===== config.mk =====
export PLATFORM = asap7
export DESIGN_NAME = fetch_unit_mips
export DESIGN_NICKNAME = d
export VERILOG_FILES = /design/src/rtl/mips_pkg.sv /design/src/rtl/fetch_buffer_mips.sv /design/src/rtl/fetch_unit_mips.sv
export SDC_FILE = /design/constraint.sdc
export NUM_CORES = 1
export LEC_CHECK = 0
export ABC_AREA = 1
export BUFFER_PORTS_ARGS = -buffer_cell BUFx4_ASAP7_75t_R
export CORE_MARGIN = 1
export CORE_UTILIZATION = 60
export CORNER = BC
export DETAILED_ROUTE_END_ITERATION = 10
export GPL_ROUTABILITY_DRIVEN = 0
export PLACE_DENSITY = 0.84
export SYNTH_ARGS = -nofsm -noshare
export SYNTH_HDL_FRONTEND = slang
export SYNTH_HIERARCHICAL = 1
export SYNTH_MINIMUM_KEEP_SIZE = 0
export SYNTH_SLANG_ARGS = --single-unit

===== constraint.sdc =====
# times in ps, capacitances in fF
create_clock -name i_clk -period 680 [get_ports i_clk]
set_input_delay 68 -clock i_clk [delete_from_list [all_inputs] [get_ports i_clk]]
set_output_delay 68 -clock i_clk [all_outputs]
set_load 2 [all_outputs]

===== src/rtl/mips_pkg.sv =====
// Shared MIPS fetch-path definitions: default reset PC, instruction width and
// the fetch queue entry that pairs an instruction word with its address.
package mips_pkg;

  localparam logic [31:0] RESET_PC_DEFAULT = 32'h0000_0000;
  localparam int unsigned INSTR_W          = 32;

  typedef struct packed {
    logic [31:0]        pc;
    logic [INSTR_W-1:0] instr;
  } fetch_entry_t;

endpackage


===== src/rtl/fetch_buffer_mips.sv =====
// Two-entry FIFO of fetched instructions with synchronous flush. A flush may
// optionally retain the entry behind the head (used to keep a delay slot).
module fetch_buffer_mips
  import mips_pkg::*;
(
  input  logic         clk,
  input  logic         reset,
  input  logic         flush,
  input  logic         keep_next,
  input  logic         push,
  input  fetch_entry_t push_data,
  input  logic         pop,
  output fetch_entry_t head,
  output logic [1:0]   count
);

  fetch_entry_t mem [2];
  logic         rd_ptr;
  logic         wr_ptr;
  logic [1:0]   count_q;

  // A flush with push leaves exactly the pushed entry; keep_next slides the
  // second entry into the head position and frees the old head slot.
  always_ff @(posedge clk) begin
    if (reset) begin
      mem[0]  <= '0;
      mem[1]  <= '0;
      rd_ptr  <= 1'b0;
      wr_ptr  <= 1'b0;
      count_q <= 2'd0;
    end else if (flush) begin
      if (keep_next && count_q == 2'd2) begin
        rd_ptr  <= ~rd_ptr;
        wr_ptr  <= rd_ptr;
        count_q <= 2'd1;
      end else if (push) begin
        mem[0]  <= push_data;
        rd_ptr  <= 1'b0;
        wr_ptr  <= 1'b1;
        count_q <= 2'd1;
      end else begin
        rd_ptr  <= 1'b0;
        wr_ptr  <= 1'b0;
        count_q <= 2'd0;
      end
    end else begin
      if (push) begin
        mem[wr_ptr] <= push_data;
        wr_ptr      <= ~wr_ptr;
      end
      if (pop) rd_ptr <= ~rd_ptr;
      count_q <= count_q + {1'b0, push} - {1'b0, pop};
    end
  end

  assign head  = mem[rd_ptr];
  assign count = count_q;

endmodule


===== src/rtl/fetch_unit_mips.sv =====
// MIPS fetch stage: PC, credit-limited imem requests, 2-entry return queue,
// redirect flush and sticky misaligned-target fault. Option: FETCH_MIPS_DELAY_SLOT_EN.
module fetch_unit_mips
  import mips_pkg::*;
#(
  parameter logic [31:0] RESET_PC = RESET_PC_DEFAULT,
  parameter int unsigned IMEM_AW  = 10
) (
  input  logic               i_clk,
  input  logic               i_reset,
  output logic               o_imem_req,
  output logic [IMEM_AW-1:0] o_imem_addr,
  input  logic               i_imem_gnt,
  input  logic [31:0]        i_imem_rdata,
  output logic               o_valid,
  input  logic               i_ready,
  output logic [INSTR_W-1:0] o_instr,
  output logic [31:0]        o_pc,
  output logic [31:0]        o_pc_plus4,
  input  logic               i_redirect,
  input  logic [31:0]        i_redirect_pc,
  output logic               o_fault
);

  logic [31:0]  pc_q;
  logic [31:0]  pc_next;
  logic         fault_q;
  logic         inflight_q;
  logic         inflight_drop_q;
  logic [31:0]  inflight_pc_q;
  logic         drop_next;
  logic         keep_next;
  logic         push;
  fetch_entry_t push_data;
  fetch_entry_t head;
  logic [1:0]   count;
  logic [2:0]   load;
  logic         pop;
  logic         grant;
  logic         arrive;
  logic         misaligned;

  fetch_buffer_mips u_buffer (
    .clk       (i_clk),
    .reset     (i_reset),
    .flush     (i_redirect),
    .keep_next (keep_next),
    .push      (push),
    .push_data (push_data),
    .pop       (pop),
    .head      (head),
    .count     (count)
  );

  assign o_valid    = (count != 2'd0) && !fault_q;
  assign o_instr    = head.instr;
  assign o_pc       = head.pc;
  assign o_pc_plus4 = head.pc + 32'd4;
  assign o_fault    = fault_q;
  assign pop        = o_valid && i_ready;

  // Queued plus in-flight words, minus the one leaving now, must leave a slot.
  assign load        = {1'b0, count} + {2'b00, inflight_q};
  assign o_imem_req  = !i_reset && !fault_q && (load < (3'd2 + {2'b00, pop}));
  assign o_imem_addr = pc_q[IMEM_AW+1:2];
  assign grant       = o_imem_req && i_imem_gnt;
  assign arrive      = inflight_q && !inflight_drop_q;
  assign misaligned  = i_redirect && (i_redirect_pc[1:0] != 2'b00);

`ifdef FETCH_MIPS_DELAY_SLOT_EN
  logic        pend_q;
  logic        pend_next;
  logic [31:0] pend_pc_q;
  logic [31:0] pend_pc_next;
  logic        ds;

  assign ds = i_redirect && pop && !misaligned;

  always_ff @(posedge i_clk) begin
    if (i_reset) begin
      pend_q    <= 1'b0;
      pend_pc_q <= '0;
    end else begin
      pend_q    <= pend_next;
      pend_pc_q <= pend_pc_next;
    end
  end
`endif

  always_comb begin
    keep_next       = 1'b0;
    push            = arrive && !i_redirect;
    push_data.pc    = inflight_pc_q;
    push_data.instr = i_imem_rdata;
    drop_next       = i_redirect;
    pc_next         = pc_q;
    if (grant) pc_next = pc_q + 32'd4;
`ifdef FETCH_MIPS_DELAY_SLOT_EN
    pend_next    = pend_q;
    pend_pc_next = pend_pc_q;
    if (grant && pend_q) begin
      pc_next   = pend_pc_q;
      pend_next = 1'b0;
    end
    if (i_redirect) pend_next = 1'b0;
`endif
    if (i_redirect) pc_next = i_redirect_pc;
`ifdef FETCH_MIPS_DELAY_SLOT_EN
    // The slot (popped PC + 4) survives from the queue, the arriving word or
    // this cycle's grant; failing all three it is fetched before the target.
    if (ds) begin
      if (count == 2'd2) begin
        keep_next = 1'b1;
      end else if (arrive && inflight_pc_q == o_pc_plus4) begin
        push = 1'b1;
      end else if (grant && pc_q == o_pc_plus4) begin
        drop_next = 1'b0;
      end else begin
        pc_next      = o_pc_plus4;
        pend_next    = 1'b1;
        pend_pc_next = i_redirect_pc;
      end
    end
`endif
  end

  always_ff @(posedge i_clk) begin
    if (i_reset) begin
      pc_q            <= RESET_PC;
      fault_q         <= 1'b0;
      inflight_q      <= 1'b0;
      inflight_drop_q <= 1'b0;
      inflight_pc_q   <= '0;
    end else begin
      pc_q            <= pc_next;
      inflight_q      <= grant;
      inflight_drop_q <= drop_next;
      inflight_pc_q   <= pc_q;
      if (misaligned) fault_q <= 1'b1;
    end
  end

endmodule


==> reports/results.ini, run 1 <==
[setup_path]
cp_slowest_cell=DFFHQNx3
rrSetupSlack_ps=352
endpoint_kind=output port
critPathMaxStageDelay_ps=86
critPathLaunchType=flip-flop
reg2reg_from=inflight_q$_SDFF_PP0_
rr_endpoint=u_buffer/mem[0][10]$_SDFFCE_PN0P_
reg2regPathDepth=8
worstPathRequired_ps=612
critPathKind=flip-flop to output port
worstPathMaxFanout=56
path_cells=BUFx16f > AO21x1 > AND2x2 > AND2x2 > NAND2x1 > NOR3x1 > NAND2x1 > XNOR2x2 > BUFx4
arrival_ps=392

[clock_tree]
htreeDepth=4
path_clk_slew_ps=16
cts_resized=0
max-clock-path-buffers=2
cts-root-buf=BUFx4
holdBufCountCts=0
cts_tree=built
cts_sinks=200
clk_latency_ps=64
postCtsSetupBuffers=0
numCtsBuffers=17

[pwr]
p_comb_frac=0.106
netSwitchingPower_uw=253.6
p_clk_frac=0.415
intPower_uw=732.9
ir_drop_uv=2668
p_leak_uw=0.1138
p_total_uw=986.6
switching_share=0.2570
seqPwrFrac=0.480
pwr_density_cell_nw_per_um2=5374

[route]
wire_per_inst_microns=1.874
drt-total-wl_microns=2881
drtAntennaViolNets=0
drc=0
m4_length_microns=225
dr.pass1.iters=4
wl_m2_microns=1202
drt_iter0_markers=191
num_vias=10220
wl_m3_microns=1366
viasPerCell=6.651

[sta]
fin_setup_tns_ps=0
period_share=0.6769
worstMarginPinSlew_ps=428.4
period_minus_slack_ps=460.3
hold_violations=0
relSlewSlack=-0.3389
max_freq_ghz=2.172
final.setup_skew_ps=4.060
rsz0062_at_grt=no
drv_slew=68
setup_viol_count_final=0

[placement]
dpl.hpwl_microns=2176
port-buffer-count=177

[layout]
final_nets=1473
n_antenna_cell=0
final_common_cell=INVx1
layout_common_cells=INVx1, DFFHQNx1, BUFx4, NOR2x1, NAND2x1
multi_input_area_sq_um=86.33
fillCellCount=1335
register_area_sq_um=58.35
drive_gt1_frac=0.2406
areaGrowthSynthToFinish_pct=13.40

[global_routing]
grt_pass1_wl_microns=4643
first_global_vias=9692
grt_use_total=0.1024
grt_max_degree=94
overflow=0

[run_status]
status=finished, violations left
violations=max-slew violations

[yosys]
synth-simple-area-share=0.2765
yosysWarningCount=33
synthXorXnorAreaFrac=0.04557
yosysSeqAreaShare=0.3602
postSynthAreaPerCell_sq_um=0.1266
synthFlopType=DFFHQNx1
synth_comb_area_leader=simple AND/OR/NAND/NOR gates
synth.distinct_cells=32
synth_compound_area_frac=0.2107
synthArstFlopShare=0
synthesis.area_sq_um=161.9
synth_cells=1279
syn-num-nets=1348
synth-seq-cells=200
yosys.area_share.adder=0

[floorplanning]
start_util=0.6108
coreArea_sq_um=265.1
dieArea_sq_um=339.5
top_level_ports=178
rows=60
die_width_microns=18.43
dieHeight_microns=18.43

[min_path]
hp-class=primary input to flip-flop
min_from=i_imem_rdata[16]
hold_end=u_buffer/mem[1][16]$_SDFFCE_PN0P_
worstHoldPathCells=3

[flow_run]
max-cap-violations=0

through the flow:
| stage | util | area [sq um] | setup WS [ps] | instances | hold slack (ps) |
|---|---|---|---|---|---|
| floorplan | - | 161.9 | 365.7 | 1279 | 33.99 |
| global placement | 0.6661 | 176.6 | 246.3 | 1503 | 34.85 |
| detailed placement | 0.6671 | 176.8 | 239.8 | 1504 | 35.11 |
| CTS | 0.6914 | 183.3 | 209.3 | 1536 | 20.45 |
| global route | 0.6926 | 183.6 | 211.9 | 1537 | 18.16 |
| finish | 0.6926 | 183.6 | 219.7 | 1537 | 21.56 |
per-layer routing:
metal | up-vias | GRT usage | part of all wire
M7 | - | 0 | 0
M6 | 0 | 0 | 0
M5 | 0 | 0.02627 | 0.030
M4 | 95 | 0.02681 | 0.078
M3 | 461 | 0.2013 | 0.47
M2 | 5389 | 0.2470 | 0.42
M1 | 4277 | - | -
registers in the layout, summed over array words and instances (netlist names), named ones only:
name / cells
u_buffer/mem: 128
u_buffer/rd_ptr: 1
u_buffer/wr_ptr: 1
u_buffer/count: 2
inflight_pc_q: 32
o_fault: 1
inflight_q: 1
inflight_drop_q: 1
pc_q: 32
power by group through the flow:
| stage | clock network (uW) | registers, uW | logic, uW |
|---|---|---|---|
| floorplan | 0 | 485 | 81.8 |
| finish | 409 | 473 | 105 |
| global route | 424 | 473 | 109 |
| CTS | 411 | 474 | 104 |
| global placement | 0 | 488 | 102 |
| detailed placement | 0 | 488 | 104 |
logic make-up (layout without fill, tap and decap cells):
logic type,after synthesis,in the layout
other cells,1,1
simple gates,439,439
xor+xnor,46,46
compound gates,293,293
flops,200,200
buf+inv,300,438
critical path: cells and delay by family, from the launching register on:
family	cells	cell delay, ps
flops	1	86
compound gates	1	36
xor+xnor	1	25
simple gates	5	101
buf+inv	2	56
synth_stat cells, drive strengths merged, types with 8 or more instances:
library cell,n,area [sq um]
INV,222,9.842
DFFHQN,200,58.32
NOR2,163,14.55
NAND2,108,9.798
OAI21,98,11.43
BUF,78,7.436
AO21,69,6.036
NAND3,67,10.88
OAI22,64,9.331
AOI21,55,6.415
AND2,51,4.461
XOR2,36,5.774
AND3,27,2.362
XNOR2,10,1.604
AND4,8,0.8165
NOR3,8,1.283
cell type report:
type / count / share of cell area
repair buffers: 184 / 0.1040
inverters: 222 / 0.05361
clock buffers: 22 / 0.02803
well taps: 120 / 0.01906
clock inverters: 10 / 0.007068
flip-flops and latches: 200 / 0.3178
tie cells: 1 / 0.0002382
multi-input cells: 778 / 0.4702
worst max path at each step:
stage	start	end	slack (ps)	cells after the start
3_3_place_gp	i_redirect	u_buffer/mem[0][7]$_SDFFCE_PN0P_	246	9
6_report	flip-flop	o_pc_plus4[22]	220	9
2_1_floorplan	flip-flop	o_pc_plus4[22]	366	10
5_1_grt	flip-flop	o_pc_plus4[22]	212	10
4_1_cts	flip-flop	o_pc_plus4[22]	209	9
3_5_place_dp	i_redirect	u_buffer/mem[0][7]$_SDFFCE_PN0P_	240	9
(Power assumes the default switching activity.)
==> run 2, diff against run 1 <==
- ABC_AREA: 1 -> 0
- CORE_UTILIZATION: 60 -> 52
- PLACE_DENSITY: 0.84 -> 0.78
- clock period: 680 -> 390 ps (I/O delays scaled with it)
==> run 2 against run 1 <==
Effect of this change: the flow now finishes without violations; sequential share of layout area up 1.8 points; final cell count shrank 5.9%; clock power increased by 64%; critical endpoint is now o_pc_plus4[30]; wire length decreased by 1.8%; utilization is 7.7 points lower; total power up 91%; sequential power is 81% higher; highest routed layer unchanged; cell area is 5.4% lower; combinational power grew to 3.4 times the previous value; critical path type unchanged; register-to-register slack worse by 240 ps; clock skew up 1.2 ps.
==> reports/results.ini, run 2 <==
[placement]
dp.cells=1360  ; -9.6%
placed_cell_area_sq_um=162.2  ; -8.3%
place_ws_ps=38.73  ; -201.0 ps
dpl.hpwl_microns=1910  ; -12%
port-buffer-count=177  ; unchanged

[sta]
setup_viol_count_final=0  ; unchanged
relSlewSlack=0.4649  ; +0.8038
final.setup_skew_ps=5.216  ; +1.156 ps
hold_violations=0  ; unchanged
worstMarginPinSlew_ps=171.2  ; -257.2 ps
period_share=0.9763
drv_slew=0  ; -100%
rsz0062_at_grt=yes
period_minus_slack_ps=380.8
setup_ws_ps=9.224  ; -210.5 ps
max_freq_ghz=2.626

[yosys]
synthesis.area_sq_um=148.1  ; -8.5%
yosysSeqAreaShare=0.3937  ; +0.03343
postSynthAreaPerCell_sq_um=0.1290  ; +1.9%
synth-seq-cells=200  ; unchanged
synth_cells=1148  ; -10%
yosys.area.top_type_share=0.3937  ; +0.03343
synthArstFlopShare=0  ; unchanged
synthXorXnorAreaFrac=0.03809  ; -0.007482
synth.distinct_cells=39  ; +22%
synthFlopType=DFFHQNx1
synth_area_leader_cell=DFFHQNx1
synth_comb_area_leader=compound AO/OA/AOI/OAI gates
synth.top_cells.by_count=DFFHQNx1, NAND2x1, OA21x2
ys_top_cells_by_area=DFFHQNx1, OA21x2, NAND2x1, OAI21x1, OA211x2
yosys.area_share.adder=0  ; unchanged
synth-simple-area-share=0.2082  ; -0.06823
synth_most_common_cell=DFFHQNx1
yosysWarningCount=33  ; unchanged
synth_compound_area_frac=0.2568  ; +0.04603

[route]
drt-total-wl_microns=2828  ; -1.8%
drtAntennaViolNets=0  ; unchanged
dr.pass1.iters=3  ; -1
num_vias=10130  ; -0.91%
drc=0  ; unchanged
drt_iter0_markers=305  ; +60%
wire_per_inst_microns=1.954  ; +4.3%
viasPerCell=7.000  ; +5.3%

[global_routing]
first_global_vias=9349  ; -3.5%
overflow=0  ; unchanged
grt_pass1_wl_microns=4512  ; -2.8%
grt_use_total=0.09512  ; -0.007309
grt_max_degree=95  ; +1.1%

[clock_tree]
path_clk_slew_ps=17  ; about the same
cts-root-buf=BUFx4
cts_tree=built
cts_sinks=200  ; unchanged
numCtsBuffers=17  ; unchanged
max-clock-path-buffers=2  ; unchanged
clk_latency_ps=64  ; about the same
htreeDepth=4  ; unchanged

[layout]
top_register=u_buffer/mem
final_nets=1380  ; -6.3%
drive_gt1_frac=0.4346  ; +0.1940
fin_area_sq_um=173.7  ; -5.4%
layout_common_cells=DFFHQNx1, BUFx4, NAND2x1, OA21x2, INVx1
largestRegisters=u_buffer/mem: 128 flops, inflight_pc_q: 32 flops, pc_q: 32 flops
largest_reg_flops=128  ; unchanged
fin_cells=1447  ; -5.9%
final_common_cell=DFFHQNx1
postLayoutCoreUtil=0.6160  ; -0.07668
n_antenna_cell=0  ; unchanged
areaGrowthSynthToFinish_pct=17.26

[pwr]
pwr_density_cell_nw_per_um2=10830  ; +100%
p_leak_uw=0.1171  ; +2.9%
ir_drop_uv=4100  ; +54%

[floorplanning]
top_level_ports=178  ; unchanged
rows=62  ; +3.3%
die_width_microns=18.88  ; +2.5%
dieArea_sq_um=356.4  ; +5.0%
start_util=0.5253  ; -0.08550
coreArea_sq_um=282.0  ; +6.4%
dieHeight_microns=18.88  ; +2.5%

[setup_path]
worstPathRequired_ps=351  ; -261 ps
cp_num_buf_inv=2  ; unchanged
path_cells=BUFx6f > NAND2x1 > OA21x2 > AND4x2 > AND5x2 > AND5x2 > AND5x1 > XOR2x1 > BUFx4
critPathMaxStageDelay_ps=57  ; -29 ps
critPathLaunchType=flip-flop
arrival_ps=342  ; -51 ps
critPathKind=flip-flop to output port
cp_top_family=simple AND/OR/NAND/NOR gates
endpoint_kind=output port
worstPathMaxFanout=7  ; -88%
crit_top_cell=AND5x2
cp_slowest_cell=DFFHQNx3

[flow_run]
max-cap-violations=0  ; unchanged

[min_path]
hp-class=primary input to flip-flop

[run_status]
status=finished clean

-- run 2: cell types whose count changed in the layout (fill, tap and decap cells not counted), moves of 44 or more --
cell / before / now
NAND3x1: 66 / 0
NAND2x1: 101 / 151
OAI22x1: 64 / 2
OA21x2: 2 / 148
OA211x2: 0 / 69
AOI21x1: 55 / 11
NOR2x1: 158 / 52
AO21x1: 68 / 8
INVx1: 217 / 131
-- run 2: logic make-up after synthesis --
kind of cell           Yosys count
AO/OA/AOI/OAI                  339
XOR/XNOR                        35
buffers and inverters          236
flip-flops                     200
other                            1
AND/OR/NAND/NOR                337
-- run 2: per-layer routing --
metal  global-route usage  wire (microns)  vias up
M4                0.02234             204       97
M7                      0               0        -
M2                 0.2420            1231     5373
M1                      -               -     4155
M5                0.02610              81        0
M3                 0.1757            1310      504
M6                      0               0        0
-- run 2: layout make-up --
type	instances	area, sq um
clock buffers	21	4.593
clock inverters	10	1.560
fillers	1489	108.3
inverters	133	5.847
multi-input cells	712	75.29
flip-flops and latches	200	58.35
well taps	124	3.616
tie cells	3	0.1312
repair buffers	244	24.33
-- run 2: power breakdown --
part | internal (uW) | total (uW) | switching (uW)
registers | 820 | 855 | 35.9
clock network | 356 | 671 | 315
logic | 201 | 355 | 154
-- run 2: through the flow --
step | hold WS (ps) | TNS (ps) | power, uW
floorplan | 36.36 | 0 | 1118
global placement | 37.14 | 0 | 1219
detailed placement | 37.75 | 0 | 1220
CTS | 1.710 | 0 | 1883
global route | 0.2102 | -3.014 | 1925
finish | 2.656 | 0 | 1881
-- run 2: final timing paths --
kind	slack (ps)	startpoint	depth (start not counted)	to
max	9	flip-flop	9	o_pc_plus4[30]
min	3	i_redirect_pc[15]	3	pc_q[15]$_SDFFE_PP0P_
max reg2reg	117	pc_q[3]$_SDFFE_PP0P_	5	pc_q[26]$_SDFFE_PP0P_
min reg2reg	37	pc_q[0]$_SDFFE_PP0P_	1	inflight_pc_q[0]$_SDFF_PP0_
-- run 2: what timing repair did --
item	4_1_cts	5_1_grt
gates resized for setup	7	9
cloned	1	2
endpoints found under the setup margin	11	10
endpoints found under the hold margin	69	2
setup buffers	6	6
hold buffers	39	2
pin swaps	2	5
-- run 2: worst reg2reg max path, stage by stage (launching register included) --
cell and delay (ps):
DFFHQNx1 57, OR5x1 56, OR3x1 58, OR4x1 46, OR5x1 35, AND5x1 18
==> run 3, diff against run 2 <==
- CORE_MARGIN: 1 -> 2.5
- GPL_ROUTABILITY_DRIVEN: 0 -> not set
- PLACE_DENSITY: 0.78 -> 0.79
- SYNTH_HIERARCHICAL: 1 -> not set
- SYNTH_MINIMUM_KEEP_SIZE: 0 -> not set
==> run 3 against run 2 <==
Effect of this change: register-to-register slack worse by 11 ps; via count down 8.2%; synthesized cell count down 13%; wire length up 3.3%; critical path type unchanged.
==> reports/results.ini, run 3 <==
[setup_path]
worstPathMaxFanout=45  ; +38
crit_end=o_pc_plus4[17]
reg2reg_from=pc_q[2]$_SDFFE_PP0P_
path_cells=BUFx10 > AND2x2 > AO21x1 > OR3x2 > BUFx3 > OR4x1 > OR3x1 > XNOR2x2 > BUFx4
endpoint_kind=output port
cp.depth=9  ; unchanged
worstPathRequired_ps=351  ; about the same
rr_endpoint=pc_q[28]$_SDFFE_PP0P_
cp_num_buf_inv=3  ; +1
cp_slowest_cell=DFFHQNx2
critPathKind=flip-flop to output port
reg2regPathDepth=6  ; +1
arrival_ps=341  ; about the same
critPathLaunchType=flip-flop
critPathMaxStageDelay_ps=47  ; -10 ps
cp_top_family=simple AND/OR/NAND/NOR gates
rrSetupSlack_ps=107  ; -11 ps

[sta]
setup_ws_ps=10.01  ; +0.7858 ps
rsz0062_at_grt=no
setup_viol_count_final=0  ; unchanged
final.setup_skew_ps=6.743  ; +1.528 ps
worstMarginPinSlew_ps=198.1  ; +26.86 ps
hold_ws_ps=2.294  ; -0.3616 ps
period_share=0.9743  ; -0.002015
drv_slew=0  ; unchanged
hold_violations=0  ; unchanged
period_minus_slack_ps=380.0  ; -0.7858 ps
relSlewSlack=0.3810  ; -0.08392
fin_setup_tns_ps=0  ; unchanged
max_freq_ghz=2.632  ; +0.21%

[run_status]
status=finished clean

[floorplanning]
top_level_ports=178  ; unchanged
die_width_microns=21.05  ; +12%
coreArea_sq_um=250.3  ; -11%
start_util=0.5354  ; +0.01008
dieArea_sq_um=443.2  ; +24%
rows=58  ; -6.5%
dieHeight_microns=21.05  ; +12%

[yosys]
postSynthAreaPerCell_sq_um=0.1347  ; +4.4%
synthFlopType=DFFHQNx1
synth-seq-cells=200  ; unchanged
synth.top_cells.by_count=DFFHQNx1, INVx1, BUFx2
synth_cells=995  ; -13%
yosysWarningCount=1  ; -97%
syn-num-nets=1064
synth.distinct_cells=30  ; -23%
synth_area_leader_cell=DFFHQNx1
yosys.area.top_type_share=0.4352  ; +0.04155
synthesis.area_sq_um=134.0  ; -9.5%
synthArstFlopShare=0  ; unchanged
synth_most_common_cell=DFFHQNx1
ys_top_cells_by_area=DFFHQNx1, OR3x1, BUFx2, AO22x1, XNOR2x2
yosysSeqAreaShare=0.4352  ; +0.04155

[route]
wl_m2_microns=1082  ; -12%
m4_length_microns=381  ; +87%
wl_m3_microns=1306  ; -0.31%
drt_iter0_markers=294  ; -3.6%
dr.pass1.iters=4  ; +1
wire_per_inst_microns=2.218  ; +13%
viasPerCell=7.058  ; +0.82%
drtAntennaViolNets=0  ; unchanged
num_vias=9295  ; -8.2%
top_layer_used=M5
drt-total-wl_microns=2921  ; +3.3%
drc=0  ; unchanged

[min_path]
hp-class=primary input to flip-flop
worstHoldPathCells=3  ; unchanged

[layout]
areaGrowthSynthToFinish_pct=20.68
largest_reg_flops=128  ; unchanged
final_nets=1257  ; -8.9%
multi_input_area_sq_um=64.71  ; -14%
drive_gt1_frac=0.3789  ; -0.05577
top_register=u_buffer.mem
layout_common_cells=DFFHQNx1, BUFx4, INVx1, OR3x1, BUFx2
n_antenna_cell=0  ; unchanged
register_area_sq_um=58.33  ; about the same
fillCellCount=1273  ; -15%
largestRegisters=u_buffer.mem: 128 flops, inflight_pc_q: 32 flops, pc_q: 32 flops
final_common_cell=DFFHQNx1

[flow_run]
max-cap-violations=0  ; unchanged

[placement]
place_congestion=0.5526
port-buffer-count=177  ; unchanged
place_ws_ps=42.10  ; +3.378 ps
dpl.hpwl_microns=2083  ; +9.1%

[clock_tree]
max-clock-path-buffers=2  ; unchanged
clk_latency_ps=66  ; +2 ps
cts_tree=built
htreeDepth=4  ; unchanged
path_clk_slew_ps=17  ; about the same
cts_sinks=200  ; unchanged
cts-root-buf=BUFx4
numCtsBuffers=17  ; unchanged

[pwr]
p_leak_uw=0.1058  ; -9.6%
ir_drop_uv=4674  ; +14%
pwr_density_cell_nw_per_um2=9723  ; -10%

[global_routing]
grt_max_degree=65  ; -32%
first_global_vias=8283  ; -11%
grt_use_total=0.07656  ; -0.01856
overflow=0  ; unchanged
grt_pass1_wl_microns=4382  ; -2.9%

==> run 3: area by class of cell <==
cell class              instances  area share
inverters                     101     0.02741
clock inverters                13     0.01695
repair buffers                261      0.1522
clock buffers                  19     0.02173
flip-flops and latches        200      0.3607
well taps                     116     0.02092
multi-input cells             607      0.4001
==> run 3: stage by stage <==
| stage | cell area (sq um) | utilization | std cells | total power, uW |
|---|---|---|---|---|
| after floorplan | 134.0 | - | 995 | 930.0 |
| after global placement | 149.9 | 0.5987 | 1212 | 979.6 |
| after detailed placement | 149.9 | 0.5987 | 1212 | 980.3 |
| after CTS | 160.0 | 0.6394 | 1297 | 1576 |
| after global routing | 161.7 | 0.6461 | 1317 | 1604 |
| final | 161.7 | 0.6461 | 1317 | 1572 |
==> run 3: where the power goes <==
| part | leakage, uW | internal [uW] | total [uW] | switching [uW] |
|---|---|---|---|---|
| Clock | 0.00460 | 281 | 604 | 323 |
| Combinational | 0.0683 | 86.3 | 152 | 65.2 |
| Sequential | 0.0329 | 795 | 817 | 22.3 |
==> run 3: timing repair <==
action                                  4_1_cts  5_1_grt
pin swaps                                     1        2
cloned                                        0        1
endpoints found under the hold margin        85       16
hold buffers                                 53       12
gates resized for setup                       5        3
setup buffers                                 0        7
endpoints found under the setup margin       12        9
==> run 3: worst min-delay path by stage <==
stage / slack [ps] / end / from
3_3_place_gp: 35 / u_buffer.mem[0][42]$_SDFFCE_PN0P_ / u_buffer.mem[0][42]$_SDFFCE_PN0P_
5_1_grt: 0.1 / u_buffer.mem[0][17]$_SDFFCE_PN0P_ / i_imem_rdata[17]
4_1_cts: 0.3 / u_buffer.mem[0][10]$_SDFFCE_PN0P_ / i_imem_rdata[10]
6_report: 2 / u_buffer.mem[0][17]$_SDFFCE_PN0P_ / i_imem_rdata[17]
3_5_place_dp: 35 / u_buffer.mem[0][42]$_SDFFCE_PN0P_ / u_buffer.mem[0][42]$_SDFFCE_PN0P_
2_1_floorplan: 34 / u_buffer.mem[0][32]$_SDFFCE_PN0P_ / u_buffer.mem[0][32]$_SDFFCE_PN0P_
==> run 3: layer usage <==
metal	GRT usage	vias to the layer above
M7	0	-
M6	0	0
M5	0.02659	0
M4	0.04218	120
M3	0.1393	521
M2	0.1690	4908
M1	-	3746
==> run 3: worst min-delay path, stage by stage <==
cell and delay, ps:
BUFx2 11, BUFx4 17, AO22x1 14
==> run 3: cells by family after synthesis <==
logic type,after synthesis,share of synthesized area
buf+inv,189,0.08291
compound gates,261,0.2232
xor+xnor,47,0.05625
simple gates,298,0.2025
flops,200,0.4352
